## config.mk

```make
export PLATFORM = asap7
export DESIGN_NAME = ctrl_mc
export DESIGN_NICKNAME = d
export VERILOG_FILES = /design/src/rtl/ctrl_mc_pkg.sv /design/src/rtl/ctrl_timer.sv /design/src/rtl/ctrl_mc.sv
export SDC_FILE = /design/constraint.sdc
export NUM_CORES = 1
export LEC_CHECK = 0
export BUFFER_PORTS_ARGS = -buffer_cell BUFx2_ASAP7_75t_R
export CAP_MARGIN = 20
export CORE_ASPECT_RATIO = 1.5
export CORE_MARGIN = 1.5
export CORE_UTILIZATION = 40
export CORNER = TC
export CTS_CLUSTER_DIAMETER = 8
export DETAILED_ROUTE_END_ITERATION = 12
export SKIP_CTS_REPAIR_TIMING = 1
export SLEW_MARGIN = 20
export SYNTH_ARGS = -nofsm -noshare
export SYNTH_HDL_FRONTEND = slang
export SYNTH_SLANG_ARGS = --single-unit
export TNS_END_PERCENT = 5
```

## constraint.sdc

```tcl
# times in ps, capacitances in fF
create_clock -name CLK -period 340 [get_ports CLK]
set_input_delay 85 -clock CLK [delete_from_list [all_inputs] [get_ports CLK]]
set_output_delay 85 -clock CLK [all_outputs]
set_load 10 [all_outputs]
```

## src/rtl/ctrl_mc_pkg.sv

```systemverilog
// ctrl_mc_pkg: RISC-V opcode constants, one-hot controller states and opcode class helpers
package ctrl_mc_pkg;
  localparam logic [6:0] OPC_LOAD   = 7'b0000011;
  localparam logic [6:0] OPC_STORE  = 7'b0100011;
  localparam logic [6:0] OPC_BRANCH = 7'b1100011;
  localparam logic [6:0] OPC_JAL    = 7'b1101111;
  localparam logic [6:0] OPC_JALR   = 7'b1100111;
  localparam logic [6:0] OPC_OP     = 7'b0110011;
  localparam logic [6:0] OPC_OP_IMM = 7'b0010011;
  localparam logic [6:0] OPC_LUI    = 7'b0110111;
  localparam logic [6:0] OPC_AUIPC  = 7'b0010111;
  typedef enum logic [5:0] {
    S_IDLE   = 6'b000001,
    S_FETCH  = 6'b000010,
    S_DECODE = 6'b000100,
    S_MEM    = 6'b001000,
    S_WB     = 6'b010000,
    S_TRAP   = 6'b100000
  } state_e;
  function automatic logic is_mem_op(input logic [6:0] op);
    return op == OPC_LOAD || op == OPC_STORE;
  endfunction
  function automatic logic is_wb_op(input logic [6:0] op);
    return op inside {OPC_BRANCH, OPC_JAL, OPC_JALR, OPC_OP, OPC_OP_IMM, OPC_LUI, OPC_AUIPC};
  endfunction
  function automatic logic writes_reg(input logic [6:0] op);
    return op inside {OPC_LOAD, OPC_OP, OPC_OP_IMM, OPC_LUI, OPC_AUIPC, OPC_JAL, OPC_JALR};
  endfunction
  function automatic logic takes_branch(input logic [6:0] op);
    return op inside {OPC_BRANCH, OPC_JAL, OPC_JALR};
  endfunction
endpackage

```

## src/rtl/ctrl_timer.sv

```systemverilog
// ctrl_timer: wait-cycle counter that runs while enabled and flags the last allowed cycle
module ctrl_timer #(
  parameter int TIMER_W = 8,
  parameter int LIMIT = 16
) (
  input  logic clk,
  input  logic rst,
  input  logic en,
  output logic expired
);
  logic [TIMER_W-1:0] cnt_q, cnt_d;
  always_comb cnt_d = en ? cnt_q + TIMER_W'(1) : '0;
  always_ff @(posedge clk) cnt_q <= rst ? '0 : cnt_d;
  assign expired = (LIMIT != 0) && en && (cnt_q == TIMER_W'(LIMIT - 1));
endmodule

```

## src/rtl/ctrl_mc.sv

```systemverilog
// ctrl_mc: multi-cycle fetch/decode/mem/writeback controller with wait timeout and sticky trap
module ctrl_mc
  import ctrl_mc_pkg::*;
#(
  parameter int MEM_TIMEOUT = 16,
  parameter int TIMER_W = 8,
  parameter int CNT_W = 32
) (
  input  logic             CLK,
  input  logic             RES,
  input  logic [6:0]       INSTR,
  input  logic             INSTR_VALID,
  input  logic             DATA_VALID,
  output logic             INSTR_REQ,
  output logic             DATA_REQ,
  output logic             DATA_WRITE_ENABLE,
  output logic             REG_WRITE,
  output logic             BRANCH,
  output logic             TRAP,
  output logic [CNT_W-1:0] RETIRE_CNT
);
  state_e state_q, state_d;
  logic [6:0] opcode_q, opcode_d;
  logic [CNT_W-1:0] retire_cnt_q, retire_cnt_d;
  logic waiting, expired;
  assign waiting = state_q == S_FETCH || state_q == S_MEM;
  ctrl_timer #(.TIMER_W(TIMER_W), .LIMIT(MEM_TIMEOUT)) u_timer (
    .clk(CLK),
    .rst(RES),
    .en(waiting),
    .expired(expired)
  );
  always_comb begin
    state_d = state_q;
    opcode_d = opcode_q;
    case (state_q)
      S_IDLE:   state_d = S_FETCH;
      S_FETCH: begin
        state_d = INSTR_VALID ? S_DECODE : expired ? S_TRAP : S_FETCH;
        opcode_d = INSTR_VALID ? INSTR : opcode_q;
      end
      S_DECODE: state_d = is_mem_op(opcode_q) ? S_MEM : is_wb_op(opcode_q) ? S_WB : S_TRAP;
      S_MEM:    state_d = DATA_VALID ? S_WB : expired ? S_TRAP : S_MEM;
      S_WB:     state_d = S_FETCH;
      default:  state_d = S_TRAP;
    endcase
    retire_cnt_d = retire_cnt_q + CNT_W'(state_d == S_WB);
  end
  always_ff @(posedge CLK) begin
    if (RES) begin
      state_q <= S_IDLE;
      opcode_q <= '0;
      retire_cnt_q <= '0;
    end else begin
      state_q <= state_d;
      opcode_q <= opcode_d;
      retire_cnt_q <= retire_cnt_d;
    end
  end
  assign INSTR_REQ = state_q == S_FETCH;
  assign DATA_REQ = state_q == S_MEM;
  assign DATA_WRITE_ENABLE = state_q == S_MEM && opcode_q == OPC_STORE;
  assign REG_WRITE = state_q == S_WB && writes_reg(opcode_q);
  assign BRANCH = state_q == S_WB && takes_branch(opcode_q);
  assign TRAP = state_q == S_TRAP;
  assign RETIRE_CNT = retire_cnt_q;
endmodule

```

Yosys cells after proc, flatten, opt, wreduce, memory -nomap -nowiden --
Index checks and enable logic that the tools add are counted.
Storage, ports and cells: logic and storage cells 43, bits in registers 53
Cells by class: eq/ne operators 17, bitwise logic cells 1, add/subtract/negate cells 2, muxes and demuxes 7, reduce and logical (&&, ||, !) cells 12
Operators by type and width (number):
- $mux 6 | 6
- $add 32x1->32 | 1
- $pmux 6 s4 | 1
- $eq 7x6->1 const B | 3
- $eq 7x7->1 const B | 3
- $eq 7x5->1 const B | 2
- $reduce_bool 7->1 | 2
- $eq 6x5->1 const B | 2
- $add 8x1->8 const B | 1
- $eq 8x4->1 const B | 1
- $eq 7x2->1 const B | 1
- $eq 6x1->1 const B | 1
- $eq 6x2->1 const B | 1
- $eq 6x3->1 const B | 1
- $eq 6x4->1 const B | 1
- $eq 6x6->1 const B | 1
- $logic_and 1x1->1 | 4
- $reduce_or 2->1 | 2
- $reduce_bool 3->1 | 1
- $logic_or 1x1->1 | 2
- $reduce_and 2->1 | 1
- $not 1->1 | 1

Depth between registers and ports, before layout --
Gate-level depths: netlist (run 1).
depth after elaboration 8, mapped depth 8, gate-level depth less buffers 6

Hierarchy --
Synthesis (run 1) repeated with hierarchy kept, for this count alone.
Unflattened totals: cell total of the unflattened synthesis 339, area total of the unflattened synthesis 40.824 µm²
By module, submodules not included:
- ctrl_mc | area each 35.925 µm², cells an instance 305, instances 1
- ctrl_timer | area each 4.899 µm², cells an instance 34, instances 1

Least setup slack after synthesis (run 1) --
OpenSTA, ideal clock, no wires.
kind register to output, from register state_q[0], to output port DATA_WRITE_ENABLE, slack -6.8 ps, data arrival time 261.8 ps, stages on the path, launching flop included 4, data required time 255.0 ps, path buffers 0, path through DFFHQNx1 -> AND2x2 -> AND5x1 -> AND3x1
Between the ends: word-level cells in the longest chain between the ends 2
RTL lines:
- start, declared | line ctrl_mc.sv:22 | state_e state_q, state_d;
- start signal, assigned | line ctrl_mc.sv:55 | state_q <= state_d;
- $eq 6x4->1
- via DATA_REQ | line ctrl_mc.sv:15 | output logic DATA_REQ,
- $logic_and 1x1->1 | line ctrl_mc.sv:62 | assign DATA_WRITE_ENABLE = state_q == S_MEM && opcode_q == OPC_STORE;
- end, declared | line ctrl_mc.sv:16 | output logic DATA_WRITE_ENABLE,
The timed path passes the listed nets, and every way through them passes these cells.

Worst setup path after layout (run 1) --
from register opcode_q[1], to output port REG_WRITE
Between the ends: word-level cells in the longest chain between the ends 3, elaborated cells on any way between the ends 9
RTL lines:
- start, declared | line ctrl_mc.sv:23 | logic [6:0] opcode_q, opcode_d;
- start signal, assigned | line ctrl_mc.sv:56 | opcode_q <= opcode_d;
- $eq 7x2->1, or another cell as far along | line ctrl_mc_pkg.sv:27 | return op inside {OPC_LOAD, OPC_OP, OPC_OP_IMM, OPC_LUI, OPC_AUIPC, OPC_JAL, OPC_JALR};
- $reduce_bool 7->1 * | line ctrl_mc_pkg.sv:27
- $logic_and 1x1->1 * | line ctrl_mc.sv:63 | assign REG_WRITE = state_q == S_WB && writes_reg(opcode_q);
- end, declared | line ctrl_mc.sv:17 | output logic REG_WRITE,
Mark *: on every way between the ends. The rest lies on a longest branch, timed or not.

==> summary by stage, run 1 <==
Clock tree
The number of sinks handled by clock tree synthesis is 53. In this run the number of H-tree levels came out at 2. The clock transition time at the flip-flop clock pins of the worst setup and hold paths is 27 ps. Clock tree synthesis selected as its root buffer the cell BUFx4_ASAP7_75t_R.

The clock latency on the worst-skew pair is 59 ps. TritonCTS created 5 clock buffers. TritonCTS built the clock tree. Counting along the longest clock path gives a buffer depth of 2.

Critical path
Together, buffers and inverters on the worst path number 1. The sort of element at the end of the critical path is a primary output. The slowest cell on the critical path is DFFHQNx1_ASAP7_75t_R. In this design, the stage delay of the slowest critical-path cell is 59 ps. The worst reg-to-reg path cell count is 8. The cell type group with the largest total delay on the critical path is simple AND/OR/NAND/NOR gates. The cell depth of the worst setup path is 5. Traced cell by cell, the critical path runs through NOR2x1 > AND5x2 > AO221x1 > AND3x1 > BUFx6f.

The highest fanout seen on the critical path is 3. For the worst setup path, the data required time is 255 ps. The worst setup path is launched from a flop.

Data on the critical path arrives at its endpoint at around 260 ps. By startpoint and endpoint, the worst setup path is classified as reg2out.

Timing
The final number of hold-violating endpoints was 0. The number of max-slew violations in the final report is 0. Static timing analysis puts the maximum clock frequency at between 2000 and 3000 MHz. The final worst-path setup slack is -8.138 ps. Clock skew on the completed layout was measured at 4.220 ps.

The final worst-path cycle share is 102.4%. Setup repair after global routing could not meet its margin everywhere. The slew at the pin closest to its max-slew limit is 77.26 ps. In this run the tightest slew margin relative to its limit is 75.86%.

Counting I/O delays and the setup requirement, the final critical path takes between 300 and 400 ps. The number of setup violations in the final report is 3.

Global routing
The overall overflow remaining after global route is 0. Entering global routing, the biggest net connects 25 pins. Across every metal layer, demand over resource in global routing totals under 10%. The first global-routing pass estimated between 1.5 and 2 mm of wire. The via count of the first global-routing pass is ~3300.

Route
The number of DRC violations after detailed-routing iteration 0 is 76. The number of design rule violations left after detail routing is 0. The routed layout has 3366 vias. The mean routed wirelength per cell is between 1.5 and 2 µm. In the routed layout, each cell is associated on average with a via count of about 6.5. The final layout contains routed wiring with a total length of about 990 µm. The antenna violation net count after detailed routing is 0. Before antenna repair, the detailed router went through 3 iterations.

Die
The overall die area is 184.3 µm². The floorplan step defined a core boundary enclosing between 100 and 150 µm². The die height is 15.90 µm. The effective utilization at floorplan is 40.96%. During I/O placement, the number of pins put on the boundary was between 40 and 50. The total number of placement rows is 47. The die width is about 12 µm.

Logic synthesis
When the netlist entered floorplanning its net count stood at between 300 and 400. Synthesis produced 355 cells. The mean cell area of the mapped netlist is ~0.12 µm². The main flop type after synthesis is DFFHQNx1_ASAP7_75t_R. The count of unique library cells instantiated by Yosys is 32. For this run, the number of Yosys warnings is 1. Ranked by total cell area, the synthesized netlist is headed by DFFHQNx1_ASAP7_75t_R 35%, INVx1_ASAP7_75t_R 5.3%, AND3x1_ASAP7_75t_R 4.9%. Of the synthesized area, sequential elements account for 34.85%. After synthesis, the share of flip-flops with an asynchronous set or reset is 0%. By count the netlist is led by 54 x INVx1_ASAP7_75t_R, 53 x DFFHQNx1_ASAP7_75t_R, 25 x AND3x1_ASAP7_75t_R. The cell taking the most area after synthesis is DFFHQNx1_ASAP7_75t_R. In the post-synthesis netlist, the cell with the most instances is INVx1_ASAP7_75t_R. The synthesis-stage register bit count is 53.

In this run the biggest area consumer among cell types represents roughly a third of the synthesized area. After synthesis the cells add up to roughly 44 µm².

Worst hold path
The path class of the lowest-slack min-delay path is in2reg. The worst hold path stage count is 2.

Cells and area
The layout-stage area growth over the synthesis result is 20.15%. Fill cells in the final layout number roughly 630. The number of nets at the end of the flow is around 430. Of the cells placed in the final design, the portion with a size suffix greater than 1 is 38.81%.

The final standard cell count with taps included and fillers excluded is 514. The post-layout utilization of the core is 49.22%. The repair_antennas step left the layout with diodes totalling 0.

Placement
The wire-length estimate of the detail-placed layout is roughly 760 µm. The weighted congestion reported at the end of routability-driven placement is between 0.5 and 0.6. Once placement completed, the tool counted placed cells totaling between 400 and 500.

The port buffer count is 48.

Power
Dividing total power by cell area gives a power density of approximately 5600 nW/µm². The highest ir drop seen on vdd is around 0.0027 V. In this run the static leakage power is 51.57 nW.

Flow run
The count of maximum capacitance violations is 0.

Run status
The flow ran to the end, but the final reports show violations. The final reports fail on negative setup slack.
## state kept, by name, indices dropped and copies added, names as in the netlist
signal,cells
RETIRE_CNT,32
opcode_q,7
state_q,6
u_timer.cnt_q,8
## per-layer routing
metal  track usage [%]  vias up  wire (µm)
M5               1.424        0         19
M1                   -     1387          -
M4               1.790       28         58
M2               12.14     1808        355
M7                   0        -          0
M6                   0        0          0
M3               15.77      143        553
## cell usage in the layout, fill, tap and decap left out, types with 4 or more instances in the layout
cell,instances
AND2x2_ASAP7_75t_R,11
AND3x1_ASAP7_75t_R,23
AND4x1_ASAP7_75t_R,15
AO21x1_ASAP7_75t_R,12
AO31x2_ASAP7_75t_R,8
AOI21x1_ASAP7_75t_R,4
BUFx2_ASAP7_75t_R,46
BUFx3_ASAP7_75t_R,24
BUFx4_ASAP7_75t_R,5
BUFx6f_ASAP7_75t_R,5
DFFHQNx1_ASAP7_75t_R,50
INVx1_ASAP7_75t_R,54
NAND2x1_ASAP7_75t_R,17
NOR2x1_ASAP7_75t_R,17
OA211x2_ASAP7_75t_R,12
OA21x2_ASAP7_75t_R,13
OA31x2_ASAP7_75t_R,8
OAI21x1_ASAP7_75t_R,11
OR2x2_ASAP7_75t_R,9
OR3x1_ASAP7_75t_R,22
OR4x1_ASAP7_75t_R,15
OR5x1_ASAP7_75t_R,7
XOR2x2_ASAP7_75t_R,4
## layout make-up
class | instances | area, µm² | share of cell area (%)
sequential | 53 | 15.50 | 29.08
tap | 94 | 2.741 | 5.144
clock buffer | 7 | 0.6998 | 1.313
timing repair buffer | 74 | 6.109 | 11.46
multi-input combinational | 232 | 25.88 | 48.56
inverter | 54 | 2.362 | 4.432
## worst paths after layout
path                 start              to  slack, ps
max            opcode_q[1]       REG_WRITE         -8
min            INSTR_VALID      state_q[2]         49
max reg2reg    opcode_q[1]  RETIRE_CNT[22]         26
min reg2reg  RETIRE_CNT[7]   RETIRE_CNT[7]         65
## cell families after synthesis
family / Yosys count / share of synthesized area, %
AO/OA/AOI/OAI: 74 / 22.52
XOR/XNOR: 7 / 2.531
buffers and inverters: 70 / 8.185
flip-flops: 53 / 34.85
AND/OR/NAND/NOR: 151 / 31.92
## where the power goes
group          switching, W  internal [W]
clock             0.0000566     0.0000352
sequential       0.00000223      0.000185
combinational    0.00000934    0.00000848
total             0.0000682      0.000229
## stage by stage
step,power [W],setup slack [ps],instance area [µm²],setup TNS (ps),hold slack (ps)
after floorplan,0.0002077,4.475,44.37,0,61.63
after global placement,0.0002111,21.58,50.83,0,65.86
after detailed placement,0.0002112,19.76,50.83,0,65.56
after CTS,0.0002968,-37.30,51.53,-105.5,50.28
after global routing,0.0003036,-18.02,53.29,-44.41,47.96
final,0.0002968,-8.138,53.29,-14.37,49.03
(Power assumes the default switching activity.)
==> run 2: changes to the inputs <==
ABC_AREA = 1   (was not set)
==> summary by stage, run 2 <==
Clock tree
Clock-pin slew was measured on the worst setup and hold paths at about 30 ps. In this run, CTS created clock tree buffers numbering 5. The clock latency on the worst-skew pair is approximately 60 ps. The deepest level of the CTS H-tree is 2. Clock tree synthesis selected as its root buffer the cell BUFx4_ASAP7_75t_R. The tree built by TritonCTS fans out to 53 sinks. The largest buffer count on any clock path is 2. The TritonCTS clock tree is built.

Cells and area
After the last flow step, the layout net total stands at 455. The layout-stage area growth over the synthesis result is 17.48%. The number of antenna diodes in the final layout is 0.

The flip-flop count of the largest register, all copies and words added is 32. In the final layout, the share of cells above drive strength 1 is 28.31%. The library cells used most frequently in the layout, excluding fill and tap cells, are 69 x INVx1_ASAP7_75t_R, 52 x DFFHQNx1_ASAP7_75t_R, 44 x BUFx2_ASAP7_75t_R, 42 x NOR2x1_ASAP7_75t_R, 33 x NAND2x1_ASAP7_75t_R.

Leaving out fill and tap cells, the most frequent cell in the layout is INVx1_ASAP7_75t_R. The number of fill cells in the layout is 622. The final standard cell count with taps included and fillers excluded is 541.

Timing
The slew at the pin closest to its max-slew limit is roughly 140 ps. The final worst-path setup slack is -28.60 ps. The tightest hold path in the finished design has a slack of around 35 ps. The number of setup violations in the final report is 3. The smallest clock period supported by the final layout is computed as 368.6 ps. Setup repair after global routing could not meet its margin everywhere.

The highest achievable clock rate is 2713 MHz. The final worst-path cycle share is 108.4%. The worst pin sits at a relative slew slack of a little under three fifths. The final number of hold-violating endpoints is 0.

The setup clock skew after layout is roughly 6 ps. The number of max-slew violations in the final report is 0.

Logic synthesis
Of the post-synthesis cell area, the dominant cell type holds between 30% and 40%. The main flop type after synthesis is DFFHQNx1_ASAP7_75t_R. The synthesis-stage register bit count is 53. The number of instances in the synthesized netlist is between 300 and 400. The share of flip-flops with an asynchronous set or reset after synthesis is 0%. Counting every net in the synthesized netlist gives 395.

The mapped netlist covers between 40 and 50 µm². After synthesis, the most frequently instantiated cells are 70 x INVx1_ASAP7_75t_R, 53 x DFFHQNx1_ASAP7_75t_R, 42 x NOR2x1_ASAP7_75t_R. The count of unique library cells instantiated by Yosys is 30. INVx1_ASAP7_75t_R is the most common cell in the netlist. For this run, the number of Yosys warnings is 1. The share of synthesized area occupied by flip-flops and latches is between 30% and 40%. The biggest area contributor in the post-synthesis netlist is DFFHQNx1_ASAP7_75t_R. In this run the mean area of a mapped cell was ~0.12 µm². In the post-synthesis netlist, the biggest area contributors are DFFHQNx1_ASAP7_75t_R 34%, NOR2x1_ASAP7_75t_R 8.0%, INVx1_ASAP7_75t_R 6.7%.

Critical path
The worst register-to-register path has a depth of 11. The critical path starts at opcode_q[0]. Of all nets on the critical path, the largest fanout is 4.

The most critical setup path has its endpoint at REG_WRITE. The sort of element at the end of the critical path is a primary output. The data arrival at the endpoint of the critical path is between 200 and 300 ps. Setup slack on the worst reg-to-reg path comes out at slightly above 20 ps. STA classifies the critical path startpoint as a flop. The critical path in this run is classified as reg2out. The data required time at the worst endpoint is between 200 and 300 ps. The worst flop-to-flop path endpoint is RETIRE_CNT[18]. The launch instance of the worst register-to-register path is state_q[4].

Run status
The flow ran to the end, but the final reports show violations. The checks that failed: negative setup slack.

Placement
Detailed placement ended at an HPWL of ~770 µm. In this run the tool buffered the top-level ports with between 40 and 50 buffer cells. The weighted congestion reported at the end of routability-driven placement is ~0.53. The post-placement cell count is roughly 530.

Power
The highest ir drop seen on vdd is 0.001718 V. Dividing total power by cell area gives a power density of approximately 5600 nW/µm². The leakage dissipation is about 49 nW.

Die
The overall die area is around 190 µm². The effective utilization at floorplan is 40.72%. The total number of placement rows is between 40 and 50. The die width is 11.74 µm. In this run the count of I/O pins placed on the die edge is 49. The region available for standard cell placement spans 112.7 µm². The die height is 16.12 µm.

Route
The antenna violation net count after detailed routing is 0. After detailed routing, the total wire length is ~960 µm. The number of design rule violations left after detail routing is 0.

The detailed router placed about 3300 vias in this run. The detailed-router iteration count before antenna repair is 3. After the first detailed-routing iteration, the DRC count stood at 64. After detailed routing, the average wire length per cell comes to 1.778 µm.

In the routed layout, each cell is associated on average with a via count of about 6.1.

Global routing
Global routing consumed, on the M3 layer, between 10% and 20% of the routing resources. Global routing consumed, on the M2 layer, a little under an eighth of the routing resources. The via count of the first global-routing pass came to 3218. The maximum number of pins on one net before global-route repair is 29. The global routing stage identified its most utilized layer as M3. Across every metal layer, demand over resource in global routing totals 6.207%.

The total overflow left after global routing is 0. For this run, global-route usage on M4 was measured as about 1.8%. The first global-routing pass estimated around 1.5 mm of wire.

Flow run
The count of maximum capacitance violations is 0.

Worst hold path
In this run the worst hold path is classified as in2reg.
[run 2: cell types whose count changed after synthesis, moves of 9 or more]
cell / before / now
NOR2x1_ASAP7_75t_R: 17 / 42
AOI21x1_ASAP7_75t_R: 4 / 26
NAND3x1_ASAP7_75t_R: 0 / 18
INVx1_ASAP7_75t_R: 54 / 70
NAND2x1_ASAP7_75t_R: 17 / 33
OR3x1_ASAP7_75t_R: 22 / 8
AND4x1_ASAP7_75t_R: 16 / 4
OR2x2_ASAP7_75t_R: 9 / 0
[run 2: stage by stage]
step	area, µm²	util, %	setup TNS (ps)	power [W]	setup WS (ps)
CTS	53.17	47.19	-126.0	0.0003013	-56.53
detailed placement	52.42	46.52	0	0.0002126	12.90
finish	53.90	47.84	-50.26	0.0003020	-28.60
floorplan	46.06	-	0	0.0002089	11.52
global route	53.90	47.84	-80.74	0.0003077	-38.22
global placement	52.42	46.52	0	0.0002124	15.28
[run 2: worst min path at each step]
stage                     depth (start not counted)           from  slack, ps             to
after global placement                            1  RETIRE_CNT[4]         58  RETIRE_CNT[4]
after floorplan                                   1  RETIRE_CNT[4]         56  RETIRE_CNT[4]
after global routing                              2            RES         33     state_q[1]
after detailed placement                          1  RETIRE_CNT[4]         58  RETIRE_CNT[4]
final                                             2            RES         35     state_q[1]
after CTS                                         2            RES         34     state_q[1]
[run 2: where the power goes]
group          total [W]  switching [W]  internal (W)
Combinational  0.0000187      0.0000116    0.00000705
Sequential      0.000187     0.00000189      0.000185
Clock          0.0000966      0.0000637     0.0000330
Total           0.000302      0.0000772      0.000225
[run 2: cells by family after synthesis]
group                     synth area share [%]
AOI/OAI and AO/OA                        16.08
xor gates and xnor gates                 2.161
buffers and inverters                    8.580
DFF                                      33.68
and+or+nand+nor                          39.50
[run 2: metal layers]
layer | share of wire, % | routed length, µm | vias to the layer above
M1 | - | - | 1360
M7 | 0 | 0 | -
M6 | 0 | 0 | 0
M5 | 2.8 | 27 | 0
M4 | 5.6 | 54 | 29
M2 | 35 | 336 | 1793
M3 | 57 | 544 | 105
[run 2: final cells by class]
type	instances	area [µm²]	area share, %
Clock buffer	6	0.5832	1.082
Clock inverter	2	0.1750	0.3246
Inverter	73	3.266	6.059
Timing Repair Buffer	61	4.913	9.115
Tap cell	96	2.799	5.193
Sequential cell	53	15.47	28.70
Multi-Input combinational cell	250	26.70	49.53
[run 2: critical path, cell delays in order (launching register included)]
cell                  delay [ps]
DFFHQNx1_ASAP7_75t_R          60
NOR2x1_ASAP7_75t_R            27
AND3x1_ASAP7_75t_R            36
AND3x2_ASAP7_75t_R            31
AO32x1_ASAP7_75t_R            25
OA21x2_ASAP7_75t_R            23
BUFx6f_ASAP7_75t_R            22
==> run 3: changes to the inputs <==
--- a/config.mk
+++ b/config.mk
@@ -13,5 +13,5 @@
 export CORE_UTILIZATION = 40
 export CORNER = TC
-export CTS_CLUSTER_DIAMETER = 8
+export CTS_CLUSTER_DIAMETER = 5
 export DETAILED_ROUTE_END_ITERATION = 12
 export SKIP_CTS_REPAIR_TIMING = 1
==> constraint.sdc (replaced) <==
# times in ps, capacitances in fF
create_clock -name CLK -period 340 [get_ports CLK]
set_input_delay 34 -clock CLK [delete_from_list [all_inputs] [get_ports CLK]]
set_output_delay 34 -clock CLK [all_outputs]
set_load 10 [all_outputs]
==> summary by stage, run 3 (synthesis results as in run 2) <==
Run status
The flow ran to the end, and the final reports show no timing, DRC or antenna violations.

Die
The overall die area is 189.3 µm². For this design the top-level I/O count stands at between 40 and 50. The standard cell core area is ~110 µm². The die height is 16.12 µm. The floorplan has 48 rows. The die is roughly 12 µm wide. For this configuration, the core starts out at a cell density of around 41%.

Route
Dividing the detail-routed wire length by the instance count gives around 1.8 µm. The final layout contains routed wiring with a total length of just over 1 mm. The antenna violation net count after detailed routing is 0. In this run, the number of DRC markers left after iteration 0 of detailed routing was between 40 and 50. In the routed layout, each cell is associated on average with a via count of 6.025. For this block, the via count after detailed routing is ~3300. For this run, design rule violations remaining after detail routing come to 0.

The first detailed-routing pass ran for 2 iterations.

Power
Per report_power, the sequential group accounts for approximately 56% of the total. The proportion of power drawn by combinational gates is about 6.1%. Power spread over the standard cell area amounts to between 6000 and 7000 nW/µm². The switching part of the total power is 23.71%. Summed over all cells, the static leakage comes to around 50 nW. The net switching power is ~0.00008 W.

The highest ir drop seen on vdd is 0.002586 V. The internal power component is between 0.0002 and 0.0003 W. The share of total power dissipated in the clock network is 37.5%.

Cells and area
The library cells used most frequently in the layout, excluding fill and tap cells, are 70 x INVx1_ASAP7_75t_R, 54 x BUFx2_ASAP7_75t_R, 53 x DFFHQNx1_ASAP7_75t_R, 42 x NOR2x1_ASAP7_75t_R, 33 x NAND2x1_ASAP7_75t_R. The number of nets at the end of the flow is approximately 470. After routing the design area is 54.86 µm². The library cell used most frequently in the layout, excluding fill and tap cells, is INVx1_ASAP7_75t_R. The share of cells above drive strength 1 is about 29%. The register with the most flip-flops in the layout has 32 of them. The diode insertion count for antenna repair is 0.

The multi-input combinational cells in the finished layout cover a total of about 27 µm². The number of fill cells in the layout is 610. Summing all flip-flop and latch instances after layout gives ~15 µm². The layout-stage area growth over the synthesis result is 19.57%.

Critical path
The setup slack of the worst register-to-register path is around 14 ps. The sort of element at the end of the critical path is a primary output. The endpoint identified for the worst register-to-register timing path is RETIRE_CNT[8]. The cell family contributing the most delay on the critical path is simple AND/OR/NAND/NOR gates.

The worst reg-to-reg path cell count is 10. The critical path goes through NOR2x1 > BUFx3 > AND3x1 > AND3x2 > AO32x1 > OA21x2 > BUFx6f. At the worst endpoint, the arrival time is ~300 ps. In this design, the stage delay of the slowest critical-path cell is 67 ps. The launch instance of the worst register-to-register path is opcode_q[1]. The buffering stage count on the worst path with inverters included is 2. The slowest cell on the critical path is DFFHQNx1_ASAP7_75t_R.

The type of element launching the critical path is a flop. The critical setup path kind is reg2out. Along the worst path, the maximum fanout reaches 3. The data required time at the worst endpoint is 306 ps.

Timing
The number of max-slew violations in the final report is 0. Setup repair after global routing could not meet its margin everywhere. The slew at the pin closest to its max-slew limit is about 130 ps.

Derived from the worst setup path, the maximum achievable clock frequency is ~3000 MHz. The final worst-path cycle share is slightly below 100%. The worst max-slew margin expressed relative to the limit is between 50 and 60%. The tightest hold path in the finished design has a slack of around 2.4 ps. The clock period minus worst slack is ~330 ps. The final number of hold-violating endpoints came to 0. For the final database, setup skew stands at just over 4 ps.

The number of setup violations in the final report is 0.

Global routing
The global-route wire length before repair is around 1.6 mm. The maximum number of pins on one net before global-route repair is 27. For this run the aggregate overflow at the end of global routing stands at 0. The total global-route track usage is 6.488%. The via count of the first global-routing pass is approximately 3300.

Placement
Once detailed placement completed, the half-perimeter wirelength came to just over 800 µm. At the end of routability-driven placement, the weighted congestion stood at between 0.5 and 0.6. Once placement finished, the instance area stood at ~53 µm². The port buffer count is 48.

Clock tree
The clock transition time at the flip-flop clock pins of the worst setup and hold paths is between 30 and 40 ps. Clock tree synthesis inserted a total of 5 buffers. In this run the deepest clock path goes through 2 buffers.

The deepest level of the CTS H-tree is 2. The later pin in the worst-skew pair is clocked with a latency of between 60 and 70 ps. The clock net in this run drives a total of 53 sinks. The root buffer cell chosen for the clock tree is BUFx4_ASAP7_75t_R. The TritonCTS clock tree is built.

Worst hold path
The sink of the worst hold path is state_q[3]. The worst hold path passes through 3 cells. The worst hold path begins at DATA_VALID. In this run the worst hold path is classified as in2reg.

Flow run
The count of maximum capacitance violations is 0.
[run 3: through the flow]
stage                     utilization (%)  setup slack, ps  setup TNS, ps  instances  total power [W]
after global placement              46.86            24.09              0        535        0.0002131
after floorplan                         -            11.52              0        384        0.0002089
after global routing                48.69           -1.119         -2.584        554        0.0003379
after CTS                           47.85           -18.49         -18.49        543        0.0003304
after detailed placement            46.86            19.24              0        535        0.0002132
final                               48.69            8.049              0        554        0.0003299
[run 3: worst max-delay path by stage]
stage,startpoint,endpoint,slack (ps),depth (start not counted)
after floorplan,state_q[4],RETIRE_CNT[8],12,10
after global placement,state_q[5],RETIRE_CNT[8],24,10
after detailed placement,state_q[5],RETIRE_CNT[8],19,10
after CTS,opcode_q[0],REG_WRITE,-18,7
after global routing,opcode_q[1],RETIRE_CNT[8],-1,10
final,opcode_q[1],REG_WRITE,8,7
[run 3: per-layer routing]
metal	track usage, %	wire [µm]
M6	0	0
M3	15.23	568
M5	1.988	34
M4	1.888	58
M2	11.94	348
M7	0	0
[run 3: cell type report]
class | count | share of cell area [%]
multi-input combinational | 250 | 48.31
clock inverter | 2 | 0.3189
inverter | 73 | 5.900
sequential | 53 | 28.17
clock buffer | 6 | 1.727
timing repair buffer | 74 | 10.47
tap | 96 | 5.102
[run 3: worst register-to-register path, delay by kind of cell (launching register included)]
family	cells	stage delay (ps)
AO/OA/AOI/OAI	2	57
XOR/XNOR	1	31
buffers and inverters	1	22
flip-flops	1	68
AND/OR/NAND/NOR	6	134
[run 3: power by group through the flow]
stage          clock, W  sequential, W  combinational, W
2_1_floorplan         0       0.000194         0.0000145
3_3_place_gp          0       0.000194         0.0000186
4_1_cts        0.000125       0.000186         0.0000187
3_5_place_dp          0       0.000195         0.0000187
6_report       0.000124       0.000186         0.0000200
5_1_grt        0.000131       0.000186         0.0000210
